<file path="config.mk">
export PLATFORM = asap7
export DESIGN_NAME = pow_seq
export DESIGN_NICKNAME = d
export VERILOG_FILES = /design/src/rtl/pow_seq_pkg.sv /design/src/rtl/mul_ovf.sv /design/src/rtl/pow_seq.sv
export SDC_FILE = /design/constraint.sdc
export NUM_CORES = 1
export LEC_CHECK = 0
export BUFFER_PORTS_ARGS = -buffer_cell BUFx2_ASAP7_75t_R
export CAP_MARGIN = 20
export CORE_ASPECT_RATIO = 1.25
export CORE_MARGIN = 1
export CORE_UTILIZATION = 40
export CORNER = BC
export CTS_CLUSTER_DIAMETER = 20
export DETAILED_ROUTE_END_ITERATION = 8
export PLACE_DENSITY = 0.59
export RECOVER_POWER = 25
export SKIP_LAST_GASP = 1
export SYNTH_ARGS = -nofsm -noshare
export SYNTH_HDL_FRONTEND = slang
export SYNTH_SLANG_ARGS = --single-unit
</file>
<file path="constraint.sdc">
# times in ps, capacitances in fF
create_clock -name clk -period 1210 [get_ports clk]
set_clock_uncertainty 10 [all_clocks]
set_input_delay 60.5 -clock clk [delete_from_list [all_inputs] [get_ports clk]]
set_output_delay 60.5 -clock clk [all_outputs]
set_load 5 [all_outputs]
</file>
<file path="src/rtl/pow_seq_pkg.sv">
// Shared definitions for the sequential power unit: FSM state encoding and
// base-selection mode constants.
package pow_seq_pkg;

    typedef enum logic [1:0] {
        ST_IDLE = 2'd0,
        ST_RUN  = 2'd1,
        ST_DONE = 2'd2
    } state_e;

    localparam logic MODE_BASE = 1'b0;
    localparam logic MODE_POW2 = 1'b1;

endpackage

</file>
<file path="src/rtl/mul_ovf.sv">
// Unsigned WIDTH x WIDTH multiplier returning the low half of the product and
// a flag that is set when the upper half is nonzero.
module mul_ovf #(
    parameter int WIDTH = 8
) (
    input  logic [WIDTH-1:0] a,
    input  logic [WIDTH-1:0] b,
    output logic [WIDTH-1:0] lo,
    output logic             ovf
);

    logic [2*WIDTH-1:0] prod_s;

    // Full-width product, zero-extended operands so no bits are lost
    always_comb begin
        prod_s = {{WIDTH{1'b0}}, a} * {{WIDTH{1'b0}}, b};
        lo     = prod_s[WIDTH-1:0];
        ovf    = |prod_s[2*WIDTH-1:WIDTH];
    end

endmodule

</file>
<file path="src/rtl/pow_seq.sv">
// Sequential base^exp mod 2^WIDTH by left-to-right square-and-multiply, one
// exponent bit per clock, with exact overflow and a start/done handshake.
module pow_seq
    import pow_seq_pkg::*;
#(
    parameter int WIDTH = 8,
    parameter int EXP_W = 4
) (
    input  logic             clk,
    input  logic             rst_n,
    input  logic             start,
    input  logic             mode,
    input  logic [WIDTH-1:0] base,
    input  logic [EXP_W-1:0] exp,
    output logic             busy,
    output logic             done,
    output logic [WIDTH-1:0] result,
    output logic             overflow
);

    localparam int IDX_W = (EXP_W > 1) ? $clog2(EXP_W) : 1;

    state_e           state_r;
    logic [WIDTH-1:0] base_r;
    logic [EXP_W-1:0] exp_r;
    logic [WIDTH-1:0] acc_r;
    logic             ovf_r;
    logic [IDX_W-1:0] idx_r;
    logic             busy_r;
    logic             done_r;
    logic [WIDTH-1:0] result_r;
    logic             overflow_r;

    logic [WIDTH-1:0] sq_lo_s;
    logic             sq_ovf_s;
    logic [WIDTH-1:0] mul_lo_s;
    logic             mul_ovf_s;
    logic             bit_s;
    logic [WIDTH-1:0] acc_nxt_s;
    logic             ovf_nxt_s;
    logic [WIDTH-1:0] base_sel_s;

    mul_ovf #(.WIDTH(WIDTH)) u_sq (
        .a   (acc_r),
        .b   (acc_r),
        .lo  (sq_lo_s),
        .ovf (sq_ovf_s)
    );

    mul_ovf #(.WIDTH(WIDTH)) u_mul (
        .a   (sq_lo_s),
        .b   (base_r),
        .lo  (mul_lo_s),
        .ovf (mul_ovf_s)
    );

    // Operand selection at launch: pow2 mode replaces the base with 2
    always_comb begin
        base_sel_s = base;
        if (mode == MODE_POW2) begin
            base_sel_s = WIDTH'(2'd2);
        end else begin
            base_sel_s = base;
        end
    end

    // One square-and-multiply step; the multiply only counts when the bit is set
    always_comb begin
        bit_s     = exp_r[idx_r];
        acc_nxt_s = sq_lo_s;
        ovf_nxt_s = ovf_r | sq_ovf_s;
        if (bit_s) begin
            acc_nxt_s = mul_lo_s;
            ovf_nxt_s = ovf_r | sq_ovf_s | mul_ovf_s;
        end else begin
            acc_nxt_s = sq_lo_s;
            ovf_nxt_s = ovf_r | sq_ovf_s;
        end
    end

    // Control FSM with operand, accumulator and output registers
    always_ff @(posedge clk) begin
        if (!rst_n) begin
            state_r    <= ST_IDLE;
            base_r     <= {WIDTH{1'b0}};
            exp_r      <= {EXP_W{1'b0}};
            acc_r      <= {WIDTH{1'b0}};
            ovf_r      <= 1'b0;
            idx_r      <= {IDX_W{1'b0}};
            busy_r     <= 1'b0;
            done_r     <= 1'b0;
            result_r   <= {WIDTH{1'b0}};
            overflow_r <= 1'b0;
        end else begin
            case (state_r)
                ST_IDLE: begin
                    done_r <= 1'b0;
                    if (start) begin
                        base_r  <= base_sel_s;
                        exp_r   <= exp;
                        acc_r   <= WIDTH'(1'b1);
                        ovf_r   <= 1'b0;
                        idx_r   <= IDX_W'(EXP_W - 1);
                        busy_r  <= 1'b1;
                        state_r <= ST_RUN;
                    end else begin
                        busy_r  <= 1'b0;
                        state_r <= ST_IDLE;
                    end
                end
                ST_RUN: begin
                    acc_r <= acc_nxt_s;
                    ovf_r <= ovf_nxt_s;
                    if (idx_r == {IDX_W{1'b0}}) begin
                        result_r   <= acc_nxt_s;
                        overflow_r <= ovf_nxt_s;
                        done_r     <= 1'b1;
                        state_r    <= ST_DONE;
                    end else begin
                        idx_r   <= idx_r - IDX_W'(1'b1);
                        state_r <= ST_RUN;
                    end
                end
                ST_DONE: begin
                    done_r  <= 1'b0;
                    busy_r  <= 1'b0;
                    state_r <= ST_IDLE;
                end
                default: begin
                    done_r  <= 1'b0;
                    busy_r  <= 1'b0;
                    state_r <= ST_IDLE;
                end
            endcase
        end
    end

    assign busy     = busy_r;
    assign done     = done_r;
    assign result   = result_r;
    assign overflow = overflow_r;

endmodule

</file>
==> results of run 1 <==
## final cells by class
cell class / instances / area [sq um] / share of cell area
multi-input cells: 387 / 46.0 / 0.691
well taps: 102 / 2.97 / 0.0447
repair buffers: 27 / 1.98 / 0.0298
flip-flops and latches: 36 / 10.5 / 0.158
clock buffers: 6 / 0.948 / 0.0142
inverters: 88 / 3.95 / 0.0594
clock inverters: 2 / 0.190 / 0.00285
## state kept, by name, indices dropped and copies added (netlist names)
name and flops:
exp_r 4, busy 1, done 1, overflow 1, base_r 8, acc_r 8, idx_r 2, result 8
ovf_r 1, state_r 2
## metrics by stage
step            util  cells
2_1_floorplan      -    540
3_3_place_gp   0.425    640
3_5_place_dp   0.425    640
4_1_cts        0.432    648
5_1_grt        0.432    648
6_report       0.432    648
## cell families after synthesis
| group | share of synthesized area |
|---|---|
| compound gates | 0.203 |
| fa+ha+maj | 0.160 |
| buf+inv | 0.101 |
| flops | 0.167 |
| simple gates | 0.242 |
| xor+xnor | 0.128 |
## critical path: stages (launching register included)
cell and delay, ps:
DFFHQNx1 110, NOR2x1 36, XOR2x2 35, XNOR2x2 28, FAx1 42, FAx1 37, INVx1 16, FAx1 17
INVx1 17, FAx1 100, AND2x2 38, FAx1 47, XOR2x2 31, FAx1 55, FAx1 85, INVx1 25
MAJx2 28, XOR2x2 20, OR5x1 25, OR5x1 32, OR4x1 31, AO221x2 26
## worst paths after layout
check	from	to	slack, ps	depth (start not counted)
worst max-delay path	acc_r[0]	ovf_r	307	21
worst min-delay path	base[0]	base_r[0]	18	2
worst max register to register	acc_r[0]	ovf_r	307	21
worst min register to register	busy	busy	34	2
## report_power, final
part           internal (mW)  switching (mW)
Sequential            0.0499         0.00656
Combinational         0.0171          0.0203
Clock                 0.0221          0.0183
Total                 0.0891          0.0452
## Yosys cell counts, drive strengths merged
library cell	number
OR3	32
OR2	23
OA31	2
INV	88
NOR3	3
OA22	4
FA	35
NOR2	28
AO33	1
AO32	14
OR5	5
DFFHQN	36
OA222	1
AOI21	8
OR4	12
BUF	29
NAND2	29
OA21	18
OAI21	4
OA33	1
AO221	2
OA211	25
XNOR2	32
AND3	8
AND2	27
OAI22	3
AO21	31
MAJ	22
XOR2	17
## layer usage
metal / vias up / track usage
M7: - / 0
M5: 0 / 0.0164
M1: 1719 / -
M6: 0 / 0
M4: 25 / 0.0106
M2: 2579 / 0.156
M3: 165 / 0.159
## layout by cell type, fill, tap and decap left out, types with 18 or more instances in the layout
master / instances
INVx1: 83
BUFx2: 26
FAx1: 35
OA21x2: 18
DFFHQNx1: 36
NOR2x1: 27
AND2x2: 27
AO21x1: 31
MAJx2: 22
OR2x2: 23
XNOR2x2: 23
OA211x2: 25
OR3x1: 32
NAND2x1: 29
==> results.toml, run 1 <==
[synthesis]
avgSynthCellArea_sq_um = 0.116
syn-num-nets = 591
post_synth_num_cell_types = 38
post_synth_main_area_contributors = "DFFHQNx1 17%, FAx1 11%, XNOR2x2 5.9%, INVx1 5.8%, OA211x2 4.6%"
postSynthCellCount = 540
ys_seq_elements = 36
synth_top_area_frac = 0.167
synth_sequential_area_ratio = 0.167
yosys_warnings = 1
synth_top_cell_by_area = "DFFHQNx1"
syn-cell-area_sq_um = 62.9

[worst_setup_path]
crit_arrival_ps = 934
critical_path_peak_fanout = 32
critPathLaunchType = "register"
critPathCaptureType = "register"
required_ps = 1242
timing_worst_setup_path_type = "reg -> reg"

[timing]
timing.max_slew.rel_slack = 0.450
report.final.slew_viol_count = 0
fmax_mhz = 1110
worstMarginPinSlew_ps = 176
tns_ps = 0
timing.final.hold_violations = 0
rsz0062_at_grt = "false"
final_min_period_over_clock_period = 0.746
setup_viol_count_final = 0
fin_crit_ps = 903
final.setup.worst_slack_ps = 307
fin_hold_ws_ps = 18.3

[floorplan]
placeableCoreArea_sq_um = 154
dieArea_sq_um = 212
floorplan_die_width_um = 13.2
design.portCount = 27
std_cell_rows = 51
die-height_um = 16.0
initial_cell_density_of_the_core = 0.408

[routing]
route.detailed.drc = 0
top_layer = "M5"
total_vias_in_the_final_route = 4488
post_drt_via_cell_ratio = 6.93
drtAntennaViolNets = 0
m2_length_um = 461
finalWirelength_um = 1230
wl_m4_um = 63
drt_pre_antenna_iters = 3
routedWlPerCell_um = 1.89
detail_route.iter0.violations = 132
m3RoutedLength_um = 674

[placement]
dpl_worst_slack_ps = 301
detailedPlacementHpwl_um = 983
gp_congestion = 0.562
detailed_place.area_sq_um = 65.4
placement.io_buffers = 26

[clock_tree]
clock_latency_ps = 44
cts-resized-gates = 0
clock_tree.htree_level_count = 2
cts_root_buf = "BUFx4"
postCtsSetupBuffers = 0
clkSinkCount = 36
holdBufCountCts = 0
cts.path.max_buffers = 2
cts_tree = "built"
cts_buffers = 5
clkSlewWorstSetupHoldPaths_ps = 20

[layout]
finish.instance_area_sq_um = 66.5
number_of_filler_instances_in_the_final_layout = 829
nNetsFinal = 596
flow.area_growth_from_synthesis_pct = 5.85
diodes = 0
post_route_cells_drive_above_1_share = 0.374

[pwr]
fin_total_pwr_mw = 0.134
power_density_mw_per_mm2 = 2020
power.ir.vdd_worst_v = 0.000834
leakage_power_nw = 46.7

[grt]
grt_first_pass_wirelength_um = 2010
grt_start_max_net_pins = 35
grt_usage = 0.0712
globalRouteOverflowTotal = 0
vias_in_the_first_global_route = 4252

[run_status]
status = "finished, final reports clean"

[flow_run]
number_of_maximum_capacitance_violations = 0

[min_path]
hp-class = "in -> reg"
Power figures use the tool's default switching activity.
==> run 2, diff against run 1 <==
PLACE_DENSITY = 0.61   (was 0.59)
clock period = 780 ps   (was 1210 ps; I/O delays follow)
==> results.toml, run 2 (same netlist as run 1, synthesis figures left out) <==
[worst_setup_path]
critical_path.reg2reg.endpoint = "ovf_r"
rr_startpoint = "acc_r[0]"
timing_worst_setup_path_type = "reg -> reg"
crit_arrival_ps = 774
critPathLaunchType = "register"
setup.worst_path.start = "acc_r[0]"
critical_path_peak_fanout = 31
reg2regPathDepth = 21
required_ps = 813
r2r_setup_slack_ps = 39
critPathCaptureType = "register"

[layout]
diodes = 0
final_core_utilization = 0.442
layout_common_cells = "83 x INVx1, 35 x FAx1, 35 x DFFHQNx1, 33 x BUFx2, 32 x OR3x1"
layoutNonFillerInstCount = 666
most_common_cell_after_layout_fill_and_taps_aside = "INVx1"
post_route_cells_drive_above_1_share = 0.395
finish.instance_area_sq_um = 68.0
flow.area_growth_from_synthesis_pct = 8.21
nNetsFinal = 614

[floorplan]
placeableCoreArea_sq_um = 154
design.portCount = 27
floorplan_die_width_um = 13.2
initial_cell_density_of_the_core = 0.408
die-height_um = 16.0
std_cell_rows = 51
dieArea_sq_um = 212

[routing]
total_vias_in_the_final_route = 4481
finalWirelength_um = 1240
detail_route.iter0.violations = 109
route.detailed.drc = 0
drt_pre_antenna_iters = 4
routedWlPerCell_um = 1.86
post_drt_via_cell_ratio = 6.73
drtAntennaViolNets = 0

[pwr]
power_density_mw_per_mm2 = 3050
power.ir.vdd_worst_v = 0.00131
leakage_power_nw = 48.7
fin_total_pwr_mw = 0.207

[placement]
dpl_worst_slack_ps = 30.2
placement.io_buffers = 26
place_inst = 651
detailed_place.area_sq_um = 66.4
gp_congestion = 0.556
detailedPlacementHpwl_um = 1010

[grt]
grt_start_max_net_pins = 35
vias_in_the_first_global_route = 4377
gr_busiest_metal = "M3"
grt.m3_usage = 0.167
grtUsagem2 = 0.152
grt_usage = 0.0724
grt_first_pass_wirelength_um = 2030
globalRouteOverflowTotal = 0
grt_use_m4 = 0.00931

[clock_tree]
cts_tree = "built"
postCtsSetupBuffers = 0
cts.path.max_buffers = 2
clock_latency_ps = 43
clkSinkCount = 36
cts_root_buf = "BUFx4"
clkSlewWorstSetupHoldPaths_ps = 18
clock_tree.htree_level_count = 2
holdBufCountCts = 7
cts_buffers = 5
cts-resized-gates = 0

[timing]
final_min_period_over_clock_period = 0.951
rsz0062_at_grt = "false"
timing.max_slew.rel_slack = 0.681
worstMarginPinSlew_ps = 102
tns_ps = 0
final.setup.worst_slack_ps = 38.6
report.final.slew_viol_count = 0
fin_crit_ps = 741
fmax_mhz = 1350
fin_hold_ws_ps = 4.40
setup_viol_count_final = 0
timing.final.hold_violations = 0

[min_path]
worstHoldStart = "exp[0]"
hold-path-cell-count = 2
hp-class = "in -> reg"
whs_endpoint = "exp_r[0]"

[run_status]
status = "finished, final reports clean"

[flow_run]
number_of_maximum_capacitance_violations = 0
-- run 2: changes by cell type in the layout (fill, tap and decap cells not counted), sizes merged --
cell  previous run  this run
BUF             33        52
INV             90        89
-- run 2: worst max-delay path, cell delays in order, from the launching register on --
cell and delay, ps:
DFFHQNx1 41, BUFx3 33, OR4x1 32, INVx1 11, FAx1 46, FAx1 36
INVx1 16, FAx1 16, INVx1 17, FAx1 42, AND2x2 24, FAx1 47
XOR2x2 31, FAx1 55, FAx1 85, INVx1 24, MAJx2 28, XOR2x2 20
OR5x1 26, OR5x1 32, OR4x1 31, AO221x2 26
-- run 2: layout make-up --
| cell class | instances | area [sq um] |
|---|---|---|
| multi-input cells | 387 | 46.0 |
| flip-flops and latches | 36 | 10.5 |
| clock buffers | 7 | 0.977 |
| clock inverters | 1 | 0.102 |
| repair buffers | 45 | 3.51 |
| inverters | 88 | 3.95 |
| fillers | 822 | 85.9 |
| well taps | 102 | 2.97 |
-- run 2: metal layers --
| layer | wire (um) | vias to the layer above |
|---|---|---|
| M1 | - | 1755 |
| M3 | 701 | 186 |
| M4 | 65 | 24 |
| M5 | 29 | 0 |
| M2 | 443 | 2516 |
| M6 | 0 | 0 |
| M7 | 0 | - |
-- run 2: worst max-delay path by stage --
stage,to,slack [ps],depth (start not counted)
final,ovf_r,39,21
after global routing,ovf_r,7,21
after CTS,ovf_r,35,21
after detailed placement,ovf_r,30,21
after global placement,ovf_r,39,21
after floorplan,ovf_r,0.4,25
-- run 2: report_power, final --
| part | total (mW) | internal (mW) | switching (mW) | leakage (nW) |
|---|---|---|---|---|
| registers | 0.0844 | 0.0775 | 0.00686 | 5.91 |
| logic | 0.0630 | 0.0277 | 0.0352 | 41.8 |
| clock network | 0.0600 | 0.0336 | 0.0263 | 0.919 |
==> run 3, diff against run 2 <==
CORE_UTILIZATION = 45   (was 40)
PLACE_DENSITY = 0.67   (was 0.61)
==> results.toml, run 3 (same netlist as run 1, synthesis figures left out) <==
[run_status]
status = "finished, final reports clean"

[floorplan]
floorplan_die_width_um = 12.6
die-height_um = 15.2
std_cell_rows = 48
placeableCoreArea_sq_um = 136
design.portCount = 27
dieArea_sq_um = 191
initial_cell_density_of_the_core = 0.461

[clock_tree]
cts-resized-gates = 0
clkSlewWorstSetupHoldPaths_ps = 18
clkSinkCount = 36
cts_root_buf = "BUFx4"
cts_tree = "built"
cts_buffers = 5
postCtsSetupBuffers = 0
cts.path.max_buffers = 2
clock_tree.htree_level_count = 2
clock_latency_ps = 42

[layout]
nNetsFinal = 615
layoutNonFillerInstCount = 661
layout_common_cells = "83 x INVx1, 35 x FAx1, 35 x DFFHQNx1, 33 x BUFx2, 32 x OR3x1"
diodes = 0
most_common_cell_after_layout_fill_and_taps_aside = "INVx1"
flow.area_growth_from_synthesis_pct = 8.35
post_route_cells_drive_above_1_share = 0.396

[placement]
dpl_worst_slack_ps = 29.2
detailedPlacementHpwl_um = 1020
place_inst = 646
gp_congestion = 0.574
placement.io_buffers = 26

[grt]
globalRouteOverflowTotal = 0
grt_start_max_net_pins = 35
grt_first_pass_wirelength_um = 2030
grt_usage = 0.0799
vias_in_the_first_global_route = 4362

[worst_setup_path]
cp.buffers_inverters = 5
worst_path_max_delay_cell = "FAx1"
timing_worst_setup_path_type = "reg -> reg"
critical-path-top-delay-family = "adder cells"
critical-path-top-cell-by-count = "FAx1"
critical_path_peak_fanout = 31
crit_arrival_ps = 779
required_ps = 812
critPathCaptureType = "register"
critPathLaunchType = "register"
crit_path_cell_trace = "BUFx3, OR4x1, INVx1, FAx1, FAx1, INVx1, FAx1, INVx1, FAx1, AND2x2, FAx1, XOR2x2, FAx1, FAx1, INVx1, MAJx2, XOR2x2, OR5x1, OR5x1, OR4x1, AO221x2"
cpPeakStageDelay_ps = 85

[routing]
wl_m4_um = 84
m3RoutedLength_um = 706
finalWirelength_um = 1240
detail_route.iter0.violations = 133
m2_length_um = 421
drtAntennaViolNets = 0
total_vias_in_the_final_route = 4543
route.detailed.drc = 0
post_drt_via_cell_ratio = 6.87
routedWlPerCell_um = 1.88
drt_pre_antenna_iters = 4

[timing]
timing.max_slew.rel_slack = 0.684
fin_hold_ws_ps = 5.28
fmax_mhz = 1340
final_min_period_over_clock_period = 0.959
worstMarginPinSlew_ps = 101
fin_crit_ps = 748
timing.final.hold_violations = 0
final.setup.worst_slack_ps = 32.1
rsz0062_at_grt = "false"
tns_ps = 0
report.final.slew_viol_count = 0
setup_viol_count_final = 0

[pwr]
leakage_power_nw = 49.0
power_density_mw_per_mm2 = 3160
power.ir.vdd_worst_v = 0.00109

[min_path]
hp-class = "in -> reg"

[flow_run]
number_of_maximum_capacitance_violations = 0
-- run 3: cell types whose count changed in the layout (fill, tap and decap cells not counted) --
| cell | previous run | this run |
|---|---|---|
| BUFx24 | 0 | 1 |
| INVx5 | 1 | 0 |
| BUFx3 | 11 | 12 |
| BUFx12 | 2 | 1 |
| INVx3 | 0 | 1 |
-- run 3: through the flow --
step,cell area (sq um),power [mW],util
detailed placement,66.3,0.149,0.486
finish,68.1,0.215,0.499
global placement,66.3,0.149,0.486
floorplan,62.9,0.141,-
CTS,68.1,0.216,0.499
global route,68.1,0.221,0.499
-- run 3: timing repair --
action                                  4_1_cts  5_1_grt
endpoints found under the setup margin        0        0
endpoints found under the hold margin         7        0
hold buffers                                  7        0
-- run 3: cell type report --
| cell class | instances | area (sq um) |
|---|---|---|
| timing repair buffer | 46 | 3.60 |
| clock inverter | 1 | 0.0729 |
| clock buffer | 7 | 1.18 |
| inverter | 88 | 3.95 |
| fill | 731 | 68.4 |
| tap | 96 | 2.80 |
| sequential | 36 | 10.5 |
| multi-input combinational | 387 | 46.0 |
-- run 3: worst register-to-register path, delay by kind of cell, from the launching register on --
kind	cells	stage delay, ps
fa+ha+maj	8	361
simple gates	5	151
buf+inv	5	105
xor+xnor	2	51
flops	1	42
compound gates	1	27
-- run 3: where the power goes --
part / internal, mW / switching [mW] / total (mW)
Sequential: 0.0775 / 0.00710 / 0.0847
Clock: 0.0416 / 0.0264 / 0.0680
Combinational: 0.0278 / 0.0350 / 0.0628
Total: 0.147 / 0.0685 / 0.215
-- run 3: path summary, 6_finish.rpt --
| kind | end | depth (start not counted) | start | slack [ps] |
|---|---|---|---|---|
| setup / recovery | ovf_r | 21 | acc_r[0] | 32 |
| hold / removal | exp_r[2] | 2 | exp[2] | 5 |
| setup reg to reg | ovf_r | 21 | acc_r[0] | 32 |
| hold reg to reg | busy | 2 | busy | 34 |
-- run 3: per-layer routing --
layer | track usage | part of all wire | up-vias
M6 | 0 | 0 | 0
M4 | 0.0118 | 0.068 | 30
M5 | 0.0176 | 0.022 | 0
M7 | 0 | 0 | -
M2 | 0.166 | 0.34 | 2549
M1 | - | - | 1755
M3 | 0.187 | 0.57 | 209
